$ cat config.mk
export PLATFORM = ihp-sg13g2
export DESIGN_NAME = id_ex_stage
export DESIGN_NICKNAME = d
export VERILOG_FILES = /design/src/rtl/id_ex_stage.sv
export SDC_FILE = /design/constraint.sdc
export NUM_CORES = 1
export LEC_CHECK = 0
export ABC_CLOCK_PERIOD_IN_PS = 3600
export BUFFER_PORTS_ARGS = -buffer_cell sg13g2_buf_2
export CAP_MARGIN = 20
export CORE_UTILIZATION = 50
export CTS_CLUSTER_DIAMETER = 120
export CTS_CLUSTER_SIZE = 8
export DETAILED_ROUTE_END_ITERATION = 16
export GPL_TIMING_DRIVEN = 0
export PLACE_DENSITY = 0.84
export SYNTH_ARGS = -nofsm -noshare
export SYNTH_HDL_FRONTEND = slang
export SYNTH_SLANG_ARGS = --single-unit
$ cat constraint.sdc
create_clock -name clk -period 3.6 [get_ports clk]
set_input_delay 0.36 -clock clk [delete_from_list [all_inputs] [get_ports clk]]
set_output_delay 0.36 -clock clk [all_outputs]
set_load 0.02 [all_outputs]
$ cat src/rtl/id_ex_stage.sv
// Purpose : ID/EX pipeline register. Decodes opcode/funct into a 3-bit ALU op and holds the operands,
//           with EX/MEM and MEM/WB forwarding applied combinationally on the held entry.
// Latency : 1 cycle from an id_valid&&id_ready transfer to ex_valid. Backpressure: one-entry buffer,
//           id_ready = !ex_valid || ex_ready; while stalled, the entry holds and forwarding still updates.
//
// Ports:
//   clk, rst                  clock, asynchronous active-high reset
//   flush                     drops the held entry and any same-cycle capture
//   id_valid / id_ready       handshake toward decode
//   id_pc .. id_imm           instruction fields and operand data from decode/regfile
//   exm_* / mwb_*             writeback sources for forwarding
//   ex_valid / ex_ready       handshake toward execute
//   alu_a, alu_b, alu_op      ALU operands and operation
//   ex_rd, ex_wb_en           destination and write enable
//   ex_illegal                instruction is not supported by this ALU
module id_ex_stage #(
    parameter int XLEN   = 32,
    parameter bit FWD_EN = 1'b1
) (
    input  logic            clk,
    input  logic            rst,
    input  logic            flush,
    input  logic            id_valid,
    output logic            id_ready,
    input  logic [XLEN-1:0] id_pc,
    input  logic [6:0]      id_opcode,
    input  logic [2:0]      id_funct3,
    input  logic            id_funct7_5,
    input  logic [4:0]      id_rs1,
    input  logic [4:0]      id_rs2,
    input  logic [4:0]      id_rd,
    input  logic [XLEN-1:0] id_rs1_data,
    input  logic [XLEN-1:0] id_rs2_data,
    input  logic [XLEN-1:0] id_imm,
    input  logic            exm_wen,
    input  logic [4:0]      exm_rd,
    input  logic [XLEN-1:0] exm_data,
    input  logic            mwb_wen,
    input  logic [4:0]      mwb_rd,
    input  logic [XLEN-1:0] mwb_data,
    output logic            ex_valid,
    input  logic            ex_ready,
    output logic [XLEN-1:0] alu_a,
    output logic [XLEN-1:0] alu_b,
    output logic [2:0]      alu_op,
    output logic [4:0]      ex_rd,
    output logic            ex_wb_en,
    output logic            ex_illegal
);

    localparam logic [2:0] OP_ADD = 3'b000;
    localparam logic [2:0] OP_SUB = 3'b001;
    localparam logic [2:0] OP_AND = 3'b010;
    localparam logic [2:0] OP_OR  = 3'b011;
    localparam logic [2:0] OP_XOR = 3'b100;
    localparam logic [2:0] OP_SLT = 3'b101;
    localparam logic [2:0] OP_SLL = 3'b110;
    localparam logic [2:0] OP_SRL = 3'b111;

    localparam logic [6:0] OPC_OP     = 7'b0110011;
    localparam logic [6:0] OPC_OP_IMM = 7'b0010011;
    localparam logic [6:0] OPC_LUI    = 7'b0110111;
    localparam logic [6:0] OPC_AUIPC  = 7'b0010111;

    // ---------------- decode ----------------
    logic [2:0]      dec_op;
    logic            dec_ill;
    logic [XLEN-1:0] dec_a;
    logic [XLEN-1:0] dec_b;
    logic            dec_fwd_a;
    logic            dec_fwd_b;
    logic [2:0]      f3_op;

    // funct3 -> ALU op, shared by OP and OP-IMM; f3=011 is rejected separately.
    always_comb begin
        f3_op = OP_ADD;
        case (id_funct3)
            3'b000:  f3_op = OP_ADD;
            3'b111:  f3_op = OP_AND;
            3'b110:  f3_op = OP_OR;
            3'b100:  f3_op = OP_XOR;
            3'b010:  f3_op = OP_SLT;
            3'b001:  f3_op = OP_SLL;
            3'b101:  f3_op = OP_SRL;
            default: f3_op = OP_ADD;
        endcase
    end

    always_comb begin
        dec_op    = OP_ADD;
        dec_ill   = 1'b0;
        dec_a     = id_rs1_data;
        dec_b     = id_rs2_data;
        dec_fwd_a = 1'b0;
        dec_fwd_b = 1'b0;
        case (id_opcode)
            OPC_OP: begin
                dec_fwd_a = 1'b1;
                dec_fwd_b = 1'b1;
                if (id_funct3 == 3'b011) begin
                    dec_ill = 1'b1;
                end else if (id_funct3 == 3'b000) begin
                    dec_op = id_funct7_5 ? OP_SUB : OP_ADD;
                end else begin
                    // instr[30] is only meaningful for SUB; anything else (incl. SRA) is unsupported
                    dec_op  = f3_op;
                    dec_ill = id_funct7_5;
                end
            end
            OPC_OP_IMM: begin
                dec_fwd_a = 1'b1;
                dec_b     = id_imm;
                dec_op    = f3_op;
                // instr[30] is an immediate bit except for the shift-right encodings (SRAI)
                if (id_funct3 == 3'b011 || (id_funct3 == 3'b101 && id_funct7_5)) begin
                    dec_ill = 1'b1;
                end
            end
            OPC_LUI: begin
                dec_a = '0;
                dec_b = id_imm;
            end
            OPC_AUIPC: begin
                dec_a = id_pc;
                dec_b = id_imm;
            end
            default: dec_ill = 1'b1;
        endcase
        if (dec_ill) begin
            dec_op = OP_ADD;
        end
    end

    // ---------------- one-entry buffer ----------------
    logic            valid_q;
    logic [2:0]      op_q;
    logic [XLEN-1:0] a_q;
    logic [XLEN-1:0] b_q;
    logic            fwd_a_q;
    logic            fwd_b_q;
    logic [4:0]      rs1_q;
    logic [4:0]      rs2_q;
    logic [4:0]      rd_q;
    logic            wb_q;
    logic            ill_q;

    assign id_ready = !valid_q || ex_ready;

    always_ff @(posedge clk or posedge rst) begin
        if (rst) begin
            valid_q <= 1'b0;
            op_q    <= '0;
            a_q     <= '0;
            b_q     <= '0;
            fwd_a_q <= 1'b0;
            fwd_b_q <= 1'b0;
            rs1_q   <= '0;
            rs2_q   <= '0;
            rd_q    <= '0;
            wb_q    <= 1'b0;
            ill_q   <= 1'b0;
        end else if (flush) begin
            valid_q <= 1'b0;
        end else if (id_valid && id_ready) begin
            valid_q <= 1'b1;
            op_q    <= dec_op;
            a_q     <= dec_a;
            b_q     <= dec_b;
            fwd_a_q <= dec_fwd_a;
            fwd_b_q <= dec_fwd_b;
            rs1_q   <= id_rs1;
            rs2_q   <= id_rs2;
            rd_q    <= id_rd;
            wb_q    <= !dec_ill && (id_rd != 5'd0);
            ill_q   <= dec_ill;
        end else if (ex_ready) begin
            valid_q <= 1'b0;
        end
    end

    // ---------------- forwarding on the held entry ----------------
    // Evaluated from the registered source indices so a stalled entry picks up
    // results that retire while it waits. EX/MEM is younger and takes priority.
    function automatic logic [XLEN-1:0] fwd_sel(input logic [4:0] rs, input logic [XLEN-1:0] dflt,
                                                input logic e_wen, input logic [4:0] e_rd,
                                                input logic [XLEN-1:0] e_dat, input logic m_wen,
                                                input logic [4:0] m_rd, input logic [XLEN-1:0] m_dat);
        if (e_wen && e_rd == rs && rs != 5'd0) begin
            return e_dat;
        end else if (m_wen && m_rd == rs && rs != 5'd0) begin
            return m_dat;
        end
        return dflt;
    endfunction

    always_comb begin
        alu_a = a_q;
        alu_b = b_q;
        if (FWD_EN && fwd_a_q) begin
            alu_a = fwd_sel(rs1_q, a_q, exm_wen, exm_rd, exm_data, mwb_wen, mwb_rd, mwb_data);
        end
        if (FWD_EN && fwd_b_q) begin
            alu_b = fwd_sel(rs2_q, b_q, exm_wen, exm_rd, exm_data, mwb_wen, mwb_rd, mwb_data);
        end
    end

    assign ex_valid   = valid_q;
    assign alu_op     = op_q;
    assign ex_rd      = rd_q;
    assign ex_wb_en   = wb_q;
    assign ex_illegal = ill_q;

endmodule
### After elaboration in Yosys (flattened, before gate mapping)

Index checks and enable logic that the tools add are counted.

| storage, ports and cells | value |
|---|---|
| register bits | 87 |
| bits of input ports | 235 |
| output and inout port bits | 76 |
| word-level logic and storage cells | 82 |

| cells by class | value |
|---|---|
| equality and inequality tests | 15 |
| mux-type cells | 31 |
| bitwise gates (word level) | 1 |
| reductions and logical operators | 24 |

Operators by type and width:

| kind | number |
|---|---|
| $mux 32 | 9 |
| $pmux 32 s2 | 1 |
| $eq 5x5->1 | 4 |
| $pmux 3 s6 | 1 |
| $mux 1 | 15 |
| $reduce_bool 5->1 | 3 |
| $eq 7x5->1 const B | 2 |
| $eq 7x6->1 const B | 2 |
| $eq 3x3->1 const B | 4 |
| $logic_and 1x1->1 | 11 |
| $mux 3 | 3 |
| $eq 3x2->1 const B | 2 |
| $pmux 3 s2 | 1 |
| $reduce_or 2->1 | 2 |
| $eq 3x1->1 const B | 1 |
| $logic_not 3->1 | 1 |
| $pmux 1 s3 | 1 |
| $reduce_bool 3->1 | 1 |
| $reduce_or 3->1 | 1 |
| $logic_not 1->1 | 2 |
| $logic_or 1x1->1 | 2 |
| $reduce_and 2->1 | 1 |
| $not 1->1 | 1 |

### Logic depth before layout (Yosys ltp)

Gate-level depths: netlist of the first run.

| logic depth | value |
|---|---|
| word-level depth | 8 |
| depth in mapped cells | 8 |
| mapped depth without buffers | 5 |

### Worst setup path after synthesis of the first run

OpenSTA, ideal clock, no wires.

| timing path | value |
|---|---|
| path type | input to output |
| from | in mwb_rd[4] |
| to | out alu_b[10] |
| arrival | 1373 ps |
| required time | 3240 ps |
| setup slack | 1867 ps |
| stages | 7 |
| path buffers | 2 |
| cell sequence | xor2_1 nor4_2 nand2_2 a21o_1 buf_8 buf_8 a22oi_1 |

| between the ends | value |
|---|---|
| word-level cells in the longest chain between the ends | 8 |

RTL lines:

| what | RTL line | RTL |
|---|---|---|
| start: declaration | 39 | `input logic [4:0] mwb_rd,` |
| $eq 5x5->1 | 190 | `end else if (m_wen && m_rd == rs && rs != 5'd0) begin` |
| $logic_and 1x1->1 (2 in series) | 190 |  |
| $mux 1 | 190 |  |
| $mux 1 | 188 | `if (e_wen && e_rd == rs && rs != 5'd0) begin` |
| $mux 1 | 202 | `if (FWD_EN && fwd_b_q) begin` |
| $mux 32 | 193 | `return dflt;` |
| $mux 32 | 202 |  |
| end: declaration | 44 | `output logic [XLEN-1:0] alu_b,` |

Every way passes these cells. The select of a mux whose other input is x is not followed.

### Worst setup path after layout of the first run

| timing path | value |
|---|---|
| from | reg rs2_q[2] |
| to | out alu_b[4] |

| between the ends | value |
|---|---|
| word-level cells in the longest chain between the ends | 8 |
| elaborated cells on any way between the ends | 13 |
| those cells by class | eq/ne (2); mux (6); reduce/logical (5) |

RTL lines:

| what | RTL line | RTL |
|---|---|---|
| start: declaration | 142 | `logic [4:0] rs2_q;` |
| start signal: assignment | 172 | `rs2_q <= id_rs2;` |
| $eq 5x5->1 | 190 |  |
| $logic_and 1x1->1 (2 in series) | 190 |  |
| $mux 1 | 190 |  |
| $mux 1 | 188 |  |
| $mux 1 | 202 |  |
| $mux 32 * | 193 |  |
| $mux 32 * | 202 |  |

Mark *: on every way between the ends. The rest lies on a longest branch, timed or not. The select of a mux whose other input is x is not followed.

==> flow_summary.toml, run 1 <==
[power_and_ir_drop]
combinationalPowerShare_pct = 20.7
max-vdd-ir-drop_uv = 9360
p_leak_uw = 0.582
p_per_area_nw_per_um2 = 196
seqPwrFrac_pct = 48.1
switching_share_pct = 22.8
switchingPower_uw = 726
power.internal_uw = 2460
clkPwrFrac_pct = 31.2

[worst_setup_path]
rr_worst_depth = 8
cp_num_cells = 9
crit_arrival_ps = 1950
critical_path.cell_chain = "xor2_1 -> nor4_2 -> nand2_2 -> a21o_1 -> buf_8 -> buf_8 -> buf_1 -> a22oi_1 -> buf_2"
cp_max_fo = 8
crit_path_end_kind = "output port"
crit_path_max_incr_delay_ps = 440
cpMostUsedCell = "buf_8"
crit_slowest_cell = "nor4_2"
crit_type = "reg2out"
crit_buf_inv = 4
critPathTopFamily = "simple AND/OR/NAND/NOR gates"
cp_data_required_time_ps = 3240
startpoint_type = "register"

[detailed_routing]
wl_metal3_mm = 15.0
antenna_left = 0
drt-initial-drc-count = 391
dr.pass1.iters = 5
wl_metal4_mm = 2.31
wl_per_cell_um = 29.1
vias = 7109
post-route-drc-count = 0
wl_metal2_mm = 18.0
finalWirelength_mm = 35.3
vias_per_cell = 5.85

[worst_hold_path]
hold_class = "in2reg"
hold_depth = 2

[grt]
antenna_found_initial = 0
grt_overflow = 0
grt_pass1_vias = 7146
grt_util_all_layers_pct = 12.5
grt_max_degree = 17
grt_pass1_wl_mm = 50.7

[run_status]
outcome = "finished, violations left"
violations = "max-fanout violations"

[clock_tree]
clkSinkCount = 87
cts_tree = "built"
cts_max_level = 4
cts_hold_buf = 0
insertion_delay_ps = 300
clock_path_buffers = 2
cts_buffers = 17
clk_pin_slew_ps = 30
cts_resized = 0
cts_root_buf = "buf_8"
cts_setup_buffers = 0

[finish]
syn2layout_area_growth_pct = 33.6
nets = 1443
layout-drive-gt1-share_pct = 29.5
antenna_cells = 0
fin_area_um2 = 16300

[synth]
synth_area_leaders = "dfrbpq_1 (35%), mux2_1 (21%), inv_1 (7.7%)"
synth_flop_cell = "dfrbpq_1"
yosys.area.top_type_share_pct = 35.0
synth_nets = 1047
ys_types = 31
synth_area_um2 = 12200
syn_avg_cell_area_um2 = 15.0
synthTopCellsByCount = "inv_1 (173), mux2_1 (140), dfrbpq_1 (87), a22oi_1 (65), and3_1 (64)"
synth_top_cell_by_area = "dfrbpq_1"
synth.most_common_cell = "inv_1"
ys_warn_count = 1
syn_inst = 812
ys_ff_latch = 87
ys_seq_area_share_pct = 35.0

[timing]
rsz0062_at_grt = "no"
max_freq_ghz = 0.434
hold_viol = 0
fin_crit_ps = 2310
fin_crit_sh_pct = 64.1
setup_viol = 0
worst_pin_slew_ps = 504
finalClockSkew_ps = 5.92
final.setup.tns_ps = 0
drv_fanout = 1
maxSlewViolCount = 0
slew_headroom_pct = 79.9

[die]
design.core.area_um2 = 23500
die_w_um = 191
dieArea_um2 = 36500
taps = 0
rows = 40
start_util_pct = 51.8
die_y_um = 191
pin_count = 311

[job]
cap_violations = 0

[placed_design]
placed_cell_area_um2 = 15500
port_buffers = 307
place_congestion = 0.586
place_hpwl_mm = 29.6
-- area by class of cell --
type / instances / area [µm²]
Clock inverter: 9 / 49.0
Buffer: 70 / 873
Sequential cell: 87 / 4260
Fill cell: 1138 / 7240
Inverter: 173 / 942
Timing Repair Buffer: 377 / 3290
Multi-Input combinational cell: 482 / 6100
Clock buffer: 17 / 749
-- metrics by stage --
step	instances	setup WS [ps]	hold slack, ps	util, %	power [µW]
after floorplan	812	1530	263	-	1900
after global placement	1119	865	271	63.6	2170
after detailed placement	1188	1430	276	65.8	2190
after CTS	1214	1300	164	69.2	3200
after global routing	1215	1160	160	69.2	3300
final	1215	1290	182	69.2	3190
-- cell usage in the layout, fill, tap and decap left out, drive strengths merged, types with 17 or more instances in the layout --
cell	netlist	routed
nand2	47	47
a21oi	36	36
buf	70	464
nor3	32	32
xor2	17	17
and3	64	64
a22oi	65	65
mux2	141	141
dfrbpq	87	87
inv	173	182
o21ai	44	44
-- metal layers --
| layer | track usage [%] | up-vias | share of wire, % |
|---|---|---|---|
| Metal5 | 0 | - | 0 |
| Metal4 | 0.745 | 0 | 6.5 |
| Metal3 | 18.9 | 280 | 42 |
| Metal2 | 31.7 | 3240 | 51 |
| Metal1 | - | 3589 | - |
-- sequential cells by signal, summed over array words and instances, names as in the netlist, 3 cells and up --
name    cells
a_q        32
alu_op      3
b_q        32
ex_rd       5
rs1_q       5
rs2_q       5
-- cell families after synthesis --
kind of cell / Yosys count / share of synthesized area (%)
compound gates: 150 / 12.3
xor+xnor: 19 / 2.27
buf+inv: 243 / 14.9
flops: 87 / 35.0
mux: 141 / 21.0
simple gates: 172 / 14.5
-- power by group through the flow --
stage                     registers [µW]  logic [µW]  clock network (µW)
after floorplan                     1530         367                   0
after global placement              1550         622                   0
after detailed placement            1540         655                   0
after CTS                           1530         660                1000
after global routing                1540         712                1040
final                               1530         661                 994
-- worst paths after layout --
path / start / endpoint / slack, ps
min in group asynchronous: rst / fwd_b_q$_DFFE_PP0P_ / 500
min: flush / ex_valid$_DFFE_PP0P_ / 180
min reg2reg: alu_op[2]$_DFFE_PP0P_ / alu_op[2]$_DFFE_PP0P_ / 280
max in group asynchronous: rst / a_q[21]$_DFFE_PP0P_ / 2390
max reg2reg: ex_valid$_DFFE_PP0P_ / ex_illegal$_DFFE_PP0P_ / 2190
max: rs2_q[2]$_DFFE_PP0P_ / alu_b[4] / 1290
Power figures use the tool's default switching activity.
==> inputs of run 2 (changes only) <==
ABC_CLOCK_PERIOD_IN_PS = 2000   (was 3600)
CORE_UTILIZATION = 46   (was 50)
PLACE_DENSITY = 0.82   (was 0.84)
clock period = 2 ns   (was 3.6 ns; I/O delays follow)
==> run 2 against run 1 <==
  * The run still ends with max-fanout violations unresolved
  * Clock skew is 2.5 ps lower
  * Hold slack worse by 150 ps
  * Final cell count is 0.82% higher
  * Global-route usage is 0.49 points lower
  * Cell area is 1.5% higher
  * Sequential power is 80% higher
==> flow_summary.toml, run 2 (synthesized netlist as in run 1, its figures left out) <==
[detailed_routing]
drt-initial-drc-count = 467
dr.pass1.iters = 5
vias_per_cell = 5.86
vias = 7184
antenna_left = 0
post-route-drc-count = 0
finalWirelength_mm = 36.4
wl_per_cell_um = 29.7

[timing]
drv_fanout = 1
worst_pin_slew_ps = 271
slew_headroom_pct = 89.2
fin_crit_sh_pct = 98.4
fin_crit_ps = 1970
hold_viol = 0
setup_viol = 0
maxSlewViolCount = 0
finalClockSkew_ps = 3.44
max_freq_ghz = 0.508
holdWs_ps = 34.2

[clock_tree]
cts_hold_buf = 0
cts_max_level = 4
clk_pin_slew_ps = 30
cts_buffers = 17
clock_path_buffers = 2
cts_tree = "built"
cts_root_buf = "buf_8"
clkSinkCount = 87
insertion_delay_ps = 290

[power_and_ir_drop]
max-vdd-ir-drop_uv = 6390
switchingPower_uw = 1330
p_per_area_nw_per_um2 = 350
seqPwrFrac_pct = 47.8
switching_share_pct = 23.0
p_leak_uw = 0.704
combinationalPowerShare_pct = 21.0
clkPwrFrac_pct = 31.1
power.internal_uw = 4450

[worst_setup_path]
critical_path.cell_chain = "xor2_1 -> nor4_2 -> nand4_1 -> buf_4 -> a21o_1 -> buf_8 -> buf_16 -> buf_2 -> a22oi_1 -> buf_2"
rr_worst_depth = 8
crit_type = "reg2out"
r2r_end = "ex_illegal$_DFFE_PP0P_"
crit_slowest_cell = "dfrbpq_2"
crit_arrival_ps = 1770
crit_path_end_kind = "output port"
rrSetupSlack_ps = 560
cp_num_cells = 10
cpMostUsedCell = "buf_2"
cp_data_required_time_ps = 1800
r2r_start = "ex_valid$_DFFE_PP0P_"
startpoint_type = "register"
crit_buf_inv = 5
critPathTopFamily = "buffers and inverters"
cp_max_fo = 8
crit_path_max_incr_delay_ps = 210

[grt]
grt_max_degree = 17
grt_overflow = 0
antenna_found_initial = 0
grt_pass1_vias = 7187
grt_pass1_wl_mm = 52.4
grt_util_all_layers_pct = 12.0

[worst_hold_path]
hold_depth = 2
hold_class = "in2reg"
hp-start = "flush"
whs_endpoint = "ex_valid$_DFFE_PP0P_"

[die]
start_util_pct = 47.3
die_y_um = 198
pin_count = 311
die_w_um = 198
rows = 42
design.core.area_um2 = 25800
taps = 0
dieArea_um2 = 39100

[placed_design]
place_congestion = 0.588
placed_cell_area_um2 = 15500
port_buffers = 307
place_hpwl_mm = 30.6

[finish]
nets = 1453
fin_area_um2 = 16500
layout_commonest_cell = "buf_2"
syn2layout_area_growth_pct = 35.6
mostFrequentLayoutCells = "buf_2 (331), inv_1 (182), mux2_1 (140)"
antenna_cells = 0
layout-drive-gt1-share_pct = 31.6
top_regs = "a_q x32, b_q x32"

[run_status]
violations = "max-fanout violations"
outcome = "finished, violations left"

[job]
cap_violations = 0
## run 2: layout make-up
cell class | count | area, µm²
Timing Repair Buffer | 387 | 3470
Multi-Input combinational cell | 482 | 6150
Sequential cell | 87 | 4270
Clock inverter | 9 | 49.0
Fill cell | 1315 | 9240
Clock buffer | 17 | 749
Inverter | 173 | 942
Buffer | 70 | 884
## run 2: worst max-delay path by stage
stage,startpoint,end,slack [ps]
finish,rs1_q[3]$_DFFE_PP0P_,alu_a[13],30
global route,rs1_q[3]$_DFFE_PP0P_,alu_a[9],-100
CTS,rs2_q[3]$_DFFE_PP0P_,alu_b[8],20
detailed placement,mwb_rd[1],alu_a[29],120
global placement,rst,b_q[18]$_DFFE_PP0P_,-570
floorplan,rst,a_q[0]$_DFFE_PP0P_,90
## run 2: per-layer routing
| layer | wire length [µm] | GRT usage (%) | vias to the layer above |
|---|---|---|---|
| Metal2 | 18800 | 30.7 | 3290 |
| Metal1 | - | - | 3615 |
| Metal5 | 0 | 0 | - |
| Metal3 | 15200 | 18.0 | 279 |
| Metal4 | 2330 | 0.578 | 0 |
## run 2: worst register-to-register path, delay by kind of cell, from the launching register on
kind	cells	stage delay (ps)
AO/OA/AOI/OAI	1	110
AND/OR/NAND/NOR	2	190
buffers and inverters	5	820
flip-flops	1	200
## run 2: power groups by stage
stage	registers, µW	clock network [µW]	logic (µW)
after global placement	2780	0	1130
after CTS	2760	1810	1200
final	2760	1800	1220
after floorplan	2760	0	661
after detailed placement	2780	0	1180
after global routing	2790	1880	1310
## run 2: through the flow
stage	cells	setup slack (ps)	setup TNS, ps	power (µW)	utilization (%)
CTS	1216	18.5	0	5780	63.4
finish	1225	32.5	0	5780	64.1
floorplan	812	87.4	0	3420	-
detailed placement	1188	125	0	3960	60.0
global placement	1119	-566	-45200	3910	58.1
global route	1225	-100	-1710	5980	64.1
## run 2: timing repair
action / CTS / global route
resized for setup: 14 / 22
pin swaps: 6 / 8
setup buffers: 2 / 8
setup endpoints to repair: 52 / 52
==> inputs of run 3 (changes only) <==
ABC_CLOCK_PERIOD_IN_PS = 2200   (was 2000)
CORE_UTILIZATION = 50   (was 46)
PLACE_DENSITY = 0.84   (was 0.82)
clock period = 2.2 ns   (was 2 ns; I/O delays follow)
==> run 3 against run 2 <==
  * The run still ends with max-fanout violations unresolved
  * Hold slack improved by 6.1 ps
  * Critical path depth fell by 1
  * Clock power fell by 9%
  * Final cell count fell by 0.65%
  * First-iteration DRC count fell by 7.1%
  * Global-route usage rose by 0.49 points
  * Critical endpoint is now alu_b[29]
  * Highest routed layer unchanged
==> flow_summary.toml, run 3 (synthesized netlist as in run 1, its figures left out) <==
[die]
taps = 0
pin_count = 311
start_util_pct = 51.8
dieArea_um2 = 36500
die_w_um = 191
die_y_um = 191
rows = 40
design.core.area_um2 = 23500

[timing]
fin_crit_ps = 2100
drv_fanout = 1
setup_viol = 0
maxSlewViolCount = 0
finalClockSkew_ps = 6.30
hold_viol = 0
max_freq_ghz = 0.476
holdWs_ps = 40.4
final.setup.tns_ps = 0
rsz0062_at_grt = "no"
slew_headroom_pct = 89.3
fin_crit_sh_pct = 95.5
worst_pin_slew_ps = 267

[detailed_routing]
dr.pass1.iters = 4
antenna_left = 0
vias_per_cell = 5.86
wl_per_cell_um = 29.1
finalWirelength_mm = 35.4
post-route-drc-count = 0
drt-initial-drc-count = 434
vias = 7128

[worst_setup_path]
rrSetupSlack_ps = 790
r2r_start = "ex_valid$_DFFE_PP0P_"
startpoint_type = "register"
crit_arrival_ps = 1880
crit_path_end_kind = "output port"
crit_type = "reg2out"
rr_worst_depth = 8
cp_data_required_time_ps = 1980
r2r_end = "ex_illegal$_DFFE_PP0P_"
cp_max_fo = 8

[power_and_ir_drop]
finalPower_uw = 5230
clkPwrFrac_pct = 31.2
p_leak_uw = 0.580
combinationalPowerShare_pct = 20.9
switching_share_pct = 22.8
switchingPower_uw = 1190
seqPwrFrac_pct = 47.9
max-vdd-ir-drop_uv = 15400
p_per_area_nw_per_um2 = 320
power.internal_uw = 4030

[run_status]
outcome = "finished, violations left"
violations = "max-fanout violations"

[finish]
nets = 1445
syn2layout_area_growth_pct = 34.0
top_regs = "a_q x32, b_q x32"
mostFrequentLayoutCells = "buf_2 (324), inv_1 (182), mux2_1 (140)"
layout_commonest_cell = "buf_2"
fillers = 1135
layout-drive-gt1-share_pct = 29.7
antenna_cells = 0

[placed_design]
place_hpwl_mm = 29.6
port_buffers = 307
place_congestion = 0.586

[worst_hold_path]
whs_endpoint = "ex_valid$_DFFE_PP0P_"
hp-start = "flush"
hold_class = "in2reg"
hold_depth = 2

[clock_tree]
insertion_delay_ps = 300
cts_max_level = 4
cts_buffers = 17
cts_tree = "built"
clock_path_buffers = 2
cts_hold_buf = 0
clkSinkCount = 87
cts_root_buf = "buf_8"
clk_pin_slew_ps = 30

[grt]
antenna_found_initial = 0
grt_pass1_vias = 7146
grt_max_degree = 17
grt_overflow = 0
grt_pass1_wl_mm = 50.7
grt_util_all_layers_pct = 12.5

[job]
cap_violations = 0
run 3: changes by cell type in the layout (fill, tap and decap cells not counted), sizes merged:
cell	before	now
buf	474	466
run 3: timing repair:
item,4_1_cts,5_1_grt
endpoints found under the setup margin,0,52
gates resized for setup,0,2
setup buffers,0,2
run 3: worst max path at each step:
stage | startpoint | end | slack [ps] | cells past startpoint
2_1_floorplan | rst | a_q[0]$_DFFE_PP0P_ | 270 | 1
3_3_place_gp | rst | b_q[13]$_DFFE_PP0P_ | -390 | 2
3_5_place_dp | mwb_rd[4] | alu_b[30] | 310 | 10
4_1_cts | rs2_q[2]$_DFFE_PP0P_ | alu_b[30] | 40 | 9
5_1_grt | rs2_q[1]$_DFFE_PP0P_ | alu_b[30] | 4 | 10
6_report | rs2_q[1]$_DFFE_PP0P_ | alu_b[29] | 100 | 9
run 3: through the flow:
step           setup WS (ps)  cell area [µm²]  std cells  util [%]
6_report                99.3            16300       1217      69.4
5_1_grt                 3.53            16300       1217      69.4
4_1_cts                 43.7            16300       1214      69.2
3_5_place_dp             309            15500       1188      65.8
3_3_place_gp            -395            15000       1119      63.6
2_1_floorplan            267            12200        812         -
run 3: area by class of cell:
cell class              count  area [µm²]  area share (%)
flip-flops and latches     87        4260            26.1
inverters                 173         942            5.77
multi-input cells         482        6100            37.4
clock inverters             9        49.0           0.300
clock buffers              17         749            4.59
repair buffers            379        3340            20.5
plain buffers              70         873            5.35
run 3: layer usage:
layer   wire [µm]  part of all wire [%]  global-route usage (%)  vias up
Metal4       2420                   6.8                   0.745        0
Metal5          0                     0                       0        -
Metal2      18000                    51                    31.7     3248
Metal3      15000                    42                    18.9      284
Metal1          -                     -                       -     3596
run 3: power groups by stage:
stage | Clock (µW) | Sequential, µW | Combinational (µW)
floorplan | 0 | 2510 | 601
global placement | 0 | 2530 | 1020
detailed placement | 0 | 2520 | 1070
CTS | 1640 | 2510 | 1080
global route | 1710 | 2520 | 1170
finish | 1630 | 2510 | 1090
run 3: critical path, stage by stage, from the launching register on:
cell and delay [ps]:
dfrbpq_1 230, nor4_1 250, a221oi_1 190, buf_2 150
buf_1 120, buf_1 170, and3_1 130, mux2_1 130
a22oi_1 100, buf_2 130
